### src/rtl/ram_access_ctrl.sv
// ram_access_ctrl: in-order command front-end that drives the RAM cs/we/oe protocol.
// Commands are buffered in a small FIFO; reads return data over a valid/ready port.
module ram_access_ctrl #(
   parameter int ADDR_W     = 10,
   parameter int DATA_W     = 4,
   parameter int FIFO_DEPTH = 4,
   parameter int OE_CYCLES  = 1
) (
   input  logic              clk,
   input  logic              reset_n,
   input  logic              req_valid,
   output logic              req_ready,
   input  logic              req_write,
   input  logic [ADDR_W-1:0] req_addr,
   input  logic [DATA_W-1:0] req_wdata,
   output logic              rsp_valid,
   input  logic              rsp_ready,
   output logic [DATA_W-1:0] rsp_rdata,
   output logic [ADDR_W-1:0] rsp_addr,
   output logic              ram_cs,
   output logic              ram_we,
   output logic              ram_oe,
   output logic [ADDR_W-1:0] ram_address,
   output logic [DATA_W-1:0] ram_data_in,
   input  logic [DATA_W-1:0] ram_data_out,
   output logic              busy
);
   localparam int PTR_W   = (FIFO_DEPTH > 1) ? $clog2(FIFO_DEPTH) : 1;
   localparam int CNT_W   = PTR_W + 1;
   localparam int ENTRY_W = 1 + ADDR_W + DATA_W;
   localparam int OE_W    = 4;

   typedef enum logic [2:0] {S_IDLE, S_WR, S_RD_SEL, S_RD_OE, S_RSP} state_t;

   logic [ENTRY_W-1:0] r_fifo [FIFO_DEPTH];
   logic [PTR_W-1:0]   r_wptr, r_rptr;
   logic [CNT_W-1:0]   r_count, w_count_nxt;
   logic               r_req_ready;
   logic               w_push, w_pop, w_empty;
   logic [ENTRY_W-1:0] w_head;
   logic               w_head_write;
   logic [ADDR_W-1:0]  w_head_addr;
   logic [DATA_W-1:0]  w_head_wdata;

   state_t             r_state, w_state_nxt;
   logic [OE_W-1:0]    r_oe_cnt, w_oe_cnt_nxt;
   logic               w_capture;
   logic               r_cs, r_we, r_oe, r_rsp_valid;
   logic [ADDR_W-1:0]  r_ram_addr, r_rsp_addr;
   logic [DATA_W-1:0]  r_ram_din, r_rsp_rdata;

   // ---------------- command FIFO ----------------
   // req_ready comes only from registered occupancy, so a pop never frees a slot
   // for a push in the same cycle.
   assign w_push       = req_valid && r_req_ready;
   assign w_empty      = (r_count == '0);
   assign w_head       = r_fifo[r_rptr];
   assign w_head_write = w_head[ENTRY_W-1];
   assign w_head_addr  = w_head[DATA_W +: ADDR_W];
   assign w_head_wdata = w_head[DATA_W-1:0];

   always_comb begin
      w_count_nxt = r_count;
      if (w_push && !w_pop)
         w_count_nxt = r_count + CNT_W'(1);
      else if (!w_push && w_pop)
         w_count_nxt = r_count - CNT_W'(1);
   end

   always_ff @(posedge clk) begin
      if (w_push)
         r_fifo[r_wptr] <= {req_write, req_addr, req_wdata};
   end

   always_ff @(posedge clk or negedge reset_n) begin
      if (!reset_n) begin
         r_wptr      <= '0;
         r_rptr      <= '0;
         r_count     <= '0;
         r_req_ready <= 1'b0;
      end else begin
         if (w_push) r_wptr <= r_wptr + PTR_W'(1);
         if (w_pop)  r_rptr <= r_rptr + PTR_W'(1);
         r_count     <= w_count_nxt;
         r_req_ready <= (w_count_nxt != CNT_W'(FIFO_DEPTH));
      end
   end

   // ---------------- sequencing FSM ----------------
   always_comb begin
      w_state_nxt  = r_state;
      w_oe_cnt_nxt = r_oe_cnt;
      w_pop        = 1'b0;
      w_capture    = 1'b0;
      case (r_state)
         S_IDLE: begin
            if (!w_empty) begin
               w_pop       = 1'b1;
               w_state_nxt = w_head_write ? S_WR : S_RD_SEL;
            end
         end
         S_WR:     w_state_nxt = S_IDLE;
         S_RD_SEL: begin
            w_state_nxt  = S_RD_OE;
            w_oe_cnt_nxt = OE_W'(OE_CYCLES - 1);
         end
         S_RD_OE: begin
            if (r_oe_cnt == '0) begin
               w_capture   = 1'b1;
               w_state_nxt = S_RSP;
            end else begin
               w_oe_cnt_nxt = r_oe_cnt - OE_W'(1);
            end
         end
         S_RSP: begin
            if (rsp_ready)
               w_state_nxt = S_IDLE;
         end
         default: w_state_nxt = S_IDLE;
      endcase
   end

   // Controls are registered from the next state so the RAM pins never glitch.
   always_ff @(posedge clk or negedge reset_n) begin
      if (!reset_n) begin
         r_state     <= S_IDLE;
         r_oe_cnt    <= '0;
         r_cs        <= 1'b0;
         r_we        <= 1'b0;
         r_oe        <= 1'b0;
         r_rsp_valid <= 1'b0;
         r_ram_addr  <= '0;
         r_ram_din   <= '0;
         r_rsp_addr  <= '0;
         r_rsp_rdata <= '0;
      end else begin
         r_state     <= w_state_nxt;
         r_oe_cnt    <= w_oe_cnt_nxt;
         r_cs        <= (w_state_nxt == S_WR) || (w_state_nxt == S_RD_SEL) ||
                        (w_state_nxt == S_RD_OE);
         r_we        <= (w_state_nxt == S_WR);
         r_oe        <= (w_state_nxt == S_RD_OE);
         r_rsp_valid <= (w_state_nxt == S_RSP);
         if (w_pop) begin
            r_ram_addr <= w_head_addr;
            r_ram_din  <= w_head_wdata;
         end
         if (w_capture) begin
            r_rsp_rdata <= ram_data_out;
            r_rsp_addr  <= r_ram_addr;
         end
      end
   end

   assign req_ready   = r_req_ready;
   assign rsp_valid   = r_rsp_valid;
   assign rsp_rdata   = r_rsp_rdata;
   assign rsp_addr    = r_rsp_addr;
   assign ram_cs      = r_cs;
   assign ram_we      = r_we;
   assign ram_oe      = r_oe;
   assign ram_address = r_ram_addr;
   assign ram_data_in = r_ram_din;
   assign busy        = (r_state != S_IDLE) || !w_empty;

endmodule
### config.mk
export PLATFORM = ihp-sg13g2
export DESIGN_NAME = ram_access_ctrl
export DESIGN_NICKNAME = d
export VERILOG_FILES = /design/src/rtl/ram_access_ctrl.sv
export SDC_FILE = /design/constraint.sdc
export NUM_CORES = 1
export LEC_CHECK = 0
export BUFFER_PORTS_ARGS = -buffer_cell sg13g2_buf_4
export CAP_MARGIN = 20
export CELL_PAD_IN_SITES_DETAIL_PLACEMENT = 0
export CELL_PAD_IN_SITES_GLOBAL_PLACEMENT = 1
export CORE_UTILIZATION = 49
export CTS_CLUSTER_SIZE = 7
export DETAILED_ROUTE_END_ITERATION = 10
export PLACE_DENSITY = 0.78
export SYNTH_ARGS = -nofsm -noshare
export SYNTH_HDL_FRONTEND = slang
export SYNTH_SLANG_ARGS = --single-unit
### constraint.sdc
create_clock -name clk -period 1.3 [get_ports clk]
set_input_delay 0.065 -clock clk [delete_from_list [all_inputs] [get_ports clk]]
set_output_delay 0.065 -clock clk [all_outputs]
set_load 0.02 [all_outputs]
* Yosys cells after proc, flatten, opt, wreduce, memory -nomap -nowiden
Memories as Yosys holds them, arrays and structs flattened.
Index checks and enable logic that the tools add are counted.
** Operators by class
- Magnitude comparators :: 0
- Multiply operators :: 0
- Div/mod/pow operators :: 0
- Bitwise gates (word level) :: 0
- Equal/unequal tests :: 9
- Add/sub/neg operators :: 5
- Mux-type cells :: 15
- Shifts and indexed selects :: 0
- Reduce and logical (&&, ||, !) cells :: 15
** Operator list (number)
- $mux W3 :: 5
- $eq A3 B2 Y1 const B :: 4
- $pmux W3 S4 :: 1
- $pmux W4 S2 :: 1
- $eq A3 B3 Y1 const B :: 2
- $logic_not A3 Y1 :: 2
- $mux W1 :: 6
- $add A2 B1 Y2 const B :: 2
- $logic_not A4 Y1 :: 1
- $mux W4 :: 1
- $sub A4 B1 Y4 const B :: 1
- $add A3 B1 Y3 const B :: 1
- $eq A3 B1 Y1 const B :: 1
- $logic_and A1 B1 Y1 :: 3
- $logic_not A1 Y1 :: 3
- $logic_or A1 B1 Y1 :: 3
- $ne A3 B3 Y1 const B :: 1
- $reduce_bool A3 Y1 :: 1
- $sub A3 B1 Y3 const B :: 1
- $mux W2 :: 1
- $ne A2 B2 Y1 const B :: 1
- $reduce_and A2 Y1 :: 1
- $reduce_bool A2 Y1 :: 1
** Storage, ports and cells
- Register bits :: 47
- Memory bits (read-only) :: 0
- Memory bits (writable) :: 60
- Output and inout bits :: 34
- Memories kept :: 1
- Word-level logic and storage cells :: 59
- Bits in latches :: 0
** Memory list
- r_fifo :: depth 4, width 15, read ports 1, clocked after memory_dff 0, write ports 1, RTL line 35 : logic [ENTRY_W-1:0] r_fifo [FIFO_DEPTH];

* Depth between registers and ports, before layout
Gate-level depths: netlist of the first run.
- Word-level depth :: 7
- Depth in mapped cells :: 6
- Depth with buffers taken out :: 4

* Least setup slack after synthesis of the first run
Ideal clock, no wire load.
- Kind :: reg-to-reg
- From :: reg r_req_ready (netlist: req_ready)
- To :: mem r_fifo[1][0] (netlist bit)
- Slack :: 0.176 ns
- Cell stages (with the launch flop) :: 7
- Arrival time :: 1.003 ns
- Setup time :: 0.122 ns
- Required time :: 1.178 ns
- Path through :: dfrbpq_1 -> and2_1 -> buf_2 -> nand2_1 -> nor2_2 -> buf_4 -> mux2_1
** On the way
- Cells in the longest elaborated chain, start to end :: 3
** RTL lines
- start, declared :: RTL line 38 : logic r_req_ready;
- start signal, assigned :: RTL line 85 : r_req_ready <= (w_count_nxt != CNT_W'(FIFO_DEPTH));
- $logic_and A1 B1 Y1 :: RTL line 55 : assign w_push = req_valid && r_req_ready;
- $mux W1 :: RTL line 71 : if (w_push)
- $mux W1 (implied by the code) :: RTL line 72 : r_fifo[r_wptr] <= {req_write, req_addr, req_wdata};
- end, declared :: RTL line 35
No other way between the ends.

* Final worst setup path of the first run
- From :: reg r_oe_cnt[0]
- To :: reg r_rsp_addr[6] (netlist: rsp_addr[6])
** On the way
- Cells in the longest elaborated chain, start to end :: 3
** RTL lines
- start, declared :: RTL line 46 : logic [OE_W-1:0] r_oe_cnt, w_oe_cnt_nxt;
- start signal, assigned :: RTL line 138 : r_oe_cnt <= w_oe_cnt_nxt;
- $logic_not A4 Y1 :: RTL line 108 : if (r_oe_cnt == '0) begin
- $mux W1 :: RTL line 108
- $mux W1 :: RTL line 95 : case (r_state)
- end signal, assigned :: RTL line 150 : r_rsp_addr <= r_ram_addr;
- end, declared :: RTL line 49 : logic [ADDR_W-1:0] r_ram_addr, r_rsp_addr;
No other way between the ends.
A chain may end at the register's enable or synchronous reset.

==> run summary, run 1 <==
Cts bufs inserted - 17
Largest cells by area after synthesis - dfrbpq_1 63%, mux2_1 19%, mux4_1 7.0%, mux2_2 1.2%, xnor2_1 1.1%
Number of port buffers - 56
Critical Path Max Stage Delay - 0.20 ns
Initial DRC Count - 105
Pwr/cell area - 1270 mW/mm^2
Max clock buf depth - 2
Mapped Area - 0.00818 mm^2
Hold-critical path depth - 3
Final WL - 12,600 um
Finished Cell Area - 0.0103 mm^2
IO Pins - 57
Part of the cycle the worst path needs - 88.8%
Most frequent cells after synthesis - 106 x dfrbpq_1, 84 x mux2_1, 15 x mux4_1
FP Rows - 33
Period minus WS final - 1.15 ns
Remaining antenna violation count after routing - 0
Relative slew slack - 87.2%
Clock-pin slew on the worst setup and hold paths - 0.04 ns
H-Tree Depth - 4
DIE AREA - 0.0270 mm^2
Vias per cell - 5.66
Yosys warnings - 1
MaxCap Viol Count - 0
Clock Tree Root - buf_4
Max-slew violations - 0
Sink Count - 106
Status - complete, but fails checks
Min-Delay Path Class - in -> reg
Vias - 2,649
Post-DP HPWL - 9520 um
Reg2Reg Depth - 5
Die Y - 164 um
CTS tree - done
CP required - 1.53 ns
Total GRT Usage - 6.80%
Initial antenna violation count - 0
Largest family of logic cells by synthesized area - multiplexers
Largest delay share family, worst path - simple AND/OR/NAND/NOR gates
Core Region - 0.0160 mm^2
First-pass GRT wire length - 20,200 um
FF+latch count, synth - 106
XOR/XNOR Fraction of Synth Area - 1.24%
Final design utilization - 64.5%
Final GP Congestion - 0.466
WP data arrival - 1.38 ns
Worst slew pin tran - 0.322 ns
VDD IR max - 10.0 mV
Kind of critical path - reg -> reg
Endpoint class of the critical path - register
Register area share after synthesis - 63.5%
Most area-hungry cell type in the Yosys netlist - dfrbpq_1
Synth Instances - 290
# Taps - 0
Crit start category - register
Avg Cell Area, Syn - 28.2 um^2
Top-count cell post-synth - dfrbpq_1
Initial core utilization - 51.0%
Fraction of layout cells with a size suffix above 1 - 20.1%
Clk_skew - 0.00554 ns
Clock Latency Late Sink - 0.34 ns
Critical path depth in cells - 5
Vias in the first global route - 2,978
Slowest stage cell, crit path - dfrbpq_1
RSZ-0062 raised after global routing - false
CP cell instances - nor2_2 > nand3b_1 > nor3_2 > buf_1 > mux2_1
Leak pwr - 0.440 uW
Setup violators final - 0
Drt drc - 0
Simple-Gate Fraction of Synth Area - 4.77%
Antenna cells - 0
Yosys cell types - 30
Dpl cell area - 0.00955 mm^2
Failing checks - max-fanout violations
Post-synth top area share - 63.5%
Crit Path Max Fanout - 5
Multiplexer share of the synthesized area - 26.8%
Largest net degree at the start of global routing - 17
CP bufs+invs - 1
Fin nets - 487
Synth Flop Type - dfrbpq_1
Compound-Gate Fraction of Synth Area - 1.66%
Max-fanout violation count - 1
Routed len/inst - 27.0 um
Max Fclk - 866 MHz
DRT Pass-1 Iters - 4
TNS Setup - 0 ns
Die extent in x - 164 um
Synth-to-layout area growth - 26.5%
Grt ovf - 0
Total power - 13,100 uW
Endpoints failing hold - 0
==> flip-flops by register name, indices dropped and copies added, names as in the netlist, 2 cells and up <==
| signal | cells |
|---|---|
| ram_data_in | 4 |
| r_state | 2 |
| r_fifo | 60 |
| r_count | 3 |
| rsp_rdata | 4 |
| r_oe_cnt | 4 |
| r_rptr | 2 |
| ram_address | 10 |
| rsp_addr | 10 |
| r_wptr | 2 |
==> through the flow <==
step	setup WS (ns)	cells	hold slack (ns)
2_1_floorplan	0.176	349	0.162
3_3_place_gp	0.173	423	0.260
3_5_place_dp	0.126	423	0.261
4_1_cts	0.0705	468	0.287
5_1_grt	0.0593	468	0.266
6_report	0.146	468	0.296
==> power breakdown <==
group,total [uW],switching [uW],internal [uW]
combinational,4060,1540,2530
sequential,7320,663,6660
clock,1700,758,943
==> worst paths after layout <==
path | start | slack (ns) | to
setup / recovery | r_oe_cnt[0]$_DFFE_PN0P_ | 0.15 | rsp_addr[6]$_DFFE_PN0P_
hold / removal | ram_data_out[2] | 0.30 | rsp_rdata[2]$_DFFE_PN0P_
setup reg to reg | r_oe_cnt[0]$_DFFE_PN0P_ | 0.15 | rsp_addr[6]$_DFFE_PN0P_
hold reg to reg | r_oe_cnt[2]$_DFFE_PN0P_ | 0.31 | r_oe_cnt[2]$_DFFE_PN0P_
max in group asynchronous | reset_n | 0.55 | r_state[1]$_DFF_PN0_
min in group asynchronous | reset_n | 0.31 | ram_address[6]$_DFFE_PN0P_
==> final cells by class <==
cell class	instances	area, um^2
fill	719	5700
sequential	106	5190
multi-input combinational	166	2830
timing repair buffer	109	1440
tie	60	435
clock buffer	17	392
clock inverter	6	32.7
inverter	4	21.8
==> timing repair <==
item | 4_1_cts | 5_1_grt
gates resized for setup | 0 | 1
setup buffers | 0 | 0
hold buffers | 22 | 0
endpoints found under the hold margin | 67 | 0
setup endpoints to repair | 0 | 1
==> kinds of logic (layout without fill, tap and decap cells) <==
family	after synthesis	count (layout)
flops	106	106
mux	104	104
simple gates	41	41
buf+inv	17	136
compound gates	14	14
xor+xnor	7	7
other cells	1	60
==> worst register-to-register path, delay by kind of cell (launching register included) <==
family	cells	stage delay, ns
buffers and inverters	1	0.20
DFF	1	0.20
muxes	1	0.19
and+or+nand+nor	3	0.46
==> cell usage in the layout, fill, tap and decap left out, types with 2 or more instances in the layout <==
| cell type | n |
|---|---|
| inv_1 | 10 |
| nand2_1 | 10 |
| nand2b_1 | 4 |
| mux4_1 | 15 |
| buf_2 | 6 |
| o21ai_1 | 7 |
| nor2_2 | 2 |
| tiehi | 60 |
| buf_1 | 22 |
| buf_8 | 17 |
| nor2_1 | 4 |
| nor2b_1 | 4 |
| mux2_1 | 84 |
| dfrbpq_1 | 106 |
| and3_1 | 2 |
| dlygate4sd3_1 | 22 |
| and2_1 | 3 |
| a21o_1 | 2 |
| xnor2_1 | 6 |
| nor3_1 | 3 |
| nor3_2 | 4 |
| buf_4 | 59 |
| mux2_2 | 5 |
| a21oi_1 | 4 |
==> layer usage <==
layer / track usage, % / vias to the layer above / wire length, um
Metal1: - / 1444 / -
Metal4: 0 / 4 / 106
Metal2: 16.6 / 1176 / 6670
Metal3: 11.2 / 25 / 5860
Metal5: 0 / - / 5
No activity file was read; power rests on OpenSTA's default activity.
==> inputs of run 2 (changes only) <==
--- a/config.mk
+++ b/config.mk
@@ -9,6 +9,7 @@
 export CAP_MARGIN = 20
 export CELL_PAD_IN_SITES_DETAIL_PLACEMENT = 0
 export CELL_PAD_IN_SITES_GLOBAL_PLACEMENT = 1
+export CORE_MARGIN = 22
 export CORE_UTILIZATION = 49
 export CTS_CLUSTER_SIZE = 7
 export DETAILED_ROUTE_END_ITERATION = 10
==> run 2 against run 1 <==
  * The flow still finishes with violations (max-fanout violations)
  * Utilization decreased by 2.1 points
  * Hold slack improved by 0.0076 ns
  * Clock power about the same
  * Global-route usage decreased by 0.94 points
  * Maximum frequency decreased by 0.88%
  * Design area about the same
  * Combinational power about the same
  * Critical path type unchanged
  * Largest cell class unchanged
  * Highest routed layer is now Metal4
==> run summary, run 2 (synthesis results as in run 1) <==
Worst R2R End - rsp_rdata[0]$_DFFE_PN0P_
# Taps - 0 (unchanged)
Part of the cycle the worst path needs - 89.6% (+0.79 points)
Total GRT Usage - 5.86% (-0.94 points)
Period minus WS final - 1.16 ns (+0.0103 ns)
Final WL - 12,500 um (-1.5%)
Synth-to-layout area growth - 26.5% (about the same)
Initial DRC Count - 43 (-59%)
Hold-critical path depth - 3 (unchanged)
Relative slew slack - 86.3% (-0.88 points)
Commonest non-fill, non-tap cell in the layout - dfrbpq_1
Die extent in x - 173 um (+5.5%)
HP Start - ram_data_out[1]
IO Pins - 57 (unchanged)
Initial core utilization - 49.3% (-1.7 points)
Max-fanout violation count - 1 (unchanged)
Drt drc - 0 (unchanged)
RR Startpoint - r_oe_cnt[0]$_DFFE_PN0P_
Resize count post-CTS - 0 (unchanged)
CTS tree - done
Worst Hold Path EP - rsp_rdata[1]$_DFFE_PN0P_
Remaining antenna violation count after routing - 0 (unchanged)
Metal4 Use GR - 0% (unchanged)
Most flop-heavy register - r_fifo
VDD IR max - 14.6 mV (+46%)
Clock-pin slew on the worst setup and hold paths - 0.04 ns (about the same)
Fin nets - 484 (-0.62%)
Endpoints failing hold - 0 (unchanged)
RSZ-0062 raised after global routing - false
First-pass GRT wire length - 19,900 um (-1.7%)
Reg2Reg Setup Slack - 0.14 ns (about the same)
Crit start category - register
TNS Setup - 0 ns (unchanged)
Vias - 2,634 (-0.57%)
Final GP Congestion - 0.521 (+12%)
Most used routing layer - Metal2
Clk_skew - 0.00524 ns (-0.000303 ns)
FP Rows - 34 (+3.0%)
Most frequent cells in the layout - 106 x dfrbpq_1, 84 x mux2_1, 60 x tiehi
Antenna cells - 0 (unchanged)
Number of port buffers - 56 (unchanged)
DRT Pass-1 Iters - 4 (unchanged)
Leak pwr - 0.474 uW (+7.8%)
DIE AREA - 0.0300 mm^2 (+11%)
WP data arrival - 1.38 ns (about the same)
CP required - 1.52 ns (about the same)
Max Fclk - 859 MHz (-0.88%)
Worst slew pin tran - 0.344 ns (+0.0220 ns)
Endpoint class of the critical path - register
Post-DP HPWL - 9460 um (-0.70%)
Max-slew violations - 0 (unchanged)
Core Region - 0.0166 mm^2 (+3.4%)
Crit Path Max Fanout - 8 (+3)
Final WS setup - 0.135 ns (-0.0103 ns)
Setup bufs post-CTS - 0 (unchanged)
Fillcell total - 769 (+7.0%)
Largest net degree at the start of global routing - 17 (unchanged)
Kind of critical path - reg -> reg
Vias per cell - 5.66 (about the same)
Pwr/cell area - 1260 mW/mm^2 (-0.13%)
Reg2Reg Depth - 5 (unchanged)
Global-route track usage on Metal2 - 14.2% (-2.3 points)
Max reg flops - 60 (unchanged)
Metal3 Track Usage GR - 9.70% (-1.5 points)
Routed len/inst - 26.8 um (-0.90%)
Failing checks - max-fanout violations
Setup violators final - 0 (unchanged)
Initial antenna violation count - 0 (unchanged)
Clock Tree Root - buf_4
Cts bufs inserted - 17 (unchanged)
Status - complete, but fails checks
Placement Setup Slack - 0.145 ns (+0.0194 ns)
Finished Cell Area - 0.0103 mm^2 (about the same)
Grt ovf - 0 (unchanged)
Die Y - 173 um (+5.5%)
MaxCap Viol Count - 0 (unchanged)
Dpl cell area - 0.00956 mm^2 (about the same)
Hold_ws - 0.304 ns (+0.00763 ns)
Fraction of layout cells with a size suffix above 1 - 20.2% (+0.13 points)
Vias in the first global route - 2,910 (-2.3%)
Multi-input gate area - 0.00282 mm^2 (-0.26%)
Flip-flop and latch area - 0.00519 mm^2 (unchanged)
Sink Count - 106 (unchanged)
Final design utilization - 62.3% (-2.1 points)
Min-Delay Path Class - in -> reg
Max clock buf depth - 2 (unchanged)
Clock Latency Late Sink - 0.34 ns (about the same)
H-Tree Depth - 4 (unchanged)
-- run 2: layer usage --
metal / routed length, um / part of all wire, %
Metal5: 0 / 0
Metal4: 10 / 0.080
Metal3: 5910 / 47
Metal2: 6530 / 52
-- run 2: repair_timing --
item | 4_1_cts | 5_1_grt
endpoints found under the setup margin | 0 | 0
hold buffers | 22 | 0
hold endpoints to repair | 68 | 0
-- run 2: how the worst max path moves through the flow --
stage / slack, ns / from / depth (start not counted) / end
detailed placement: 0.15 / r_oe_cnt[0]$_DFFE_PN0P_ / 5 / rsp_addr[7]$_DFFE_PN0P_
finish: 0.14 / r_oe_cnt[0]$_DFFE_PN0P_ / 5 / rsp_rdata[0]$_DFFE_PN0P_
global route: 0.02 / r_state[1]$_DFF_PN0_ / 3 / busy
CTS: 0.11 / rsp_valid$_DFF_PN0_ / 3 / busy
floorplan: 0.18 / req_ready$_DFF_PN0_ / 6 / r_fifo[1][0]$_DFFE_PP_
global placement: 0.18 / r_state[1]$_DFF_PN0_ / 5 / ram_address[6]$_DFFE_PN0P_
-- run 2: power breakdown --
part	switching [uW]	internal [uW]
sequential	671	6660
clock	762	943
combinational	1480	2550
-- run 2: through the flow --
stage / cells / power, uW
finish: 465 / 13100
global route: 465 / 13700
CTS: 465 / 13200
detailed placement: 420 / 11500
global placement: 420 / 11400
floorplan: 349 / 10000
-- run 2: final cells by class --
type / instances / area share (%)
sequential: 106 / 50.2
multi-input combinational: 166 / 27.3
timing repair buffer: 106 / 14.0
tie: 60 / 4.21
clock buffer: 17 / 3.79
clock inverter: 6 / 0.316
inverter: 4 / 0.210
-- run 2: worst max-delay path, stage by stage, from the launching register on --
cell	delay (ns)
dfrbpq_1	0.20
nor2_2	0.09
nand3b_1	0.16
nor3_2	0.13
buf_1	0.24
mux2_1	0.21
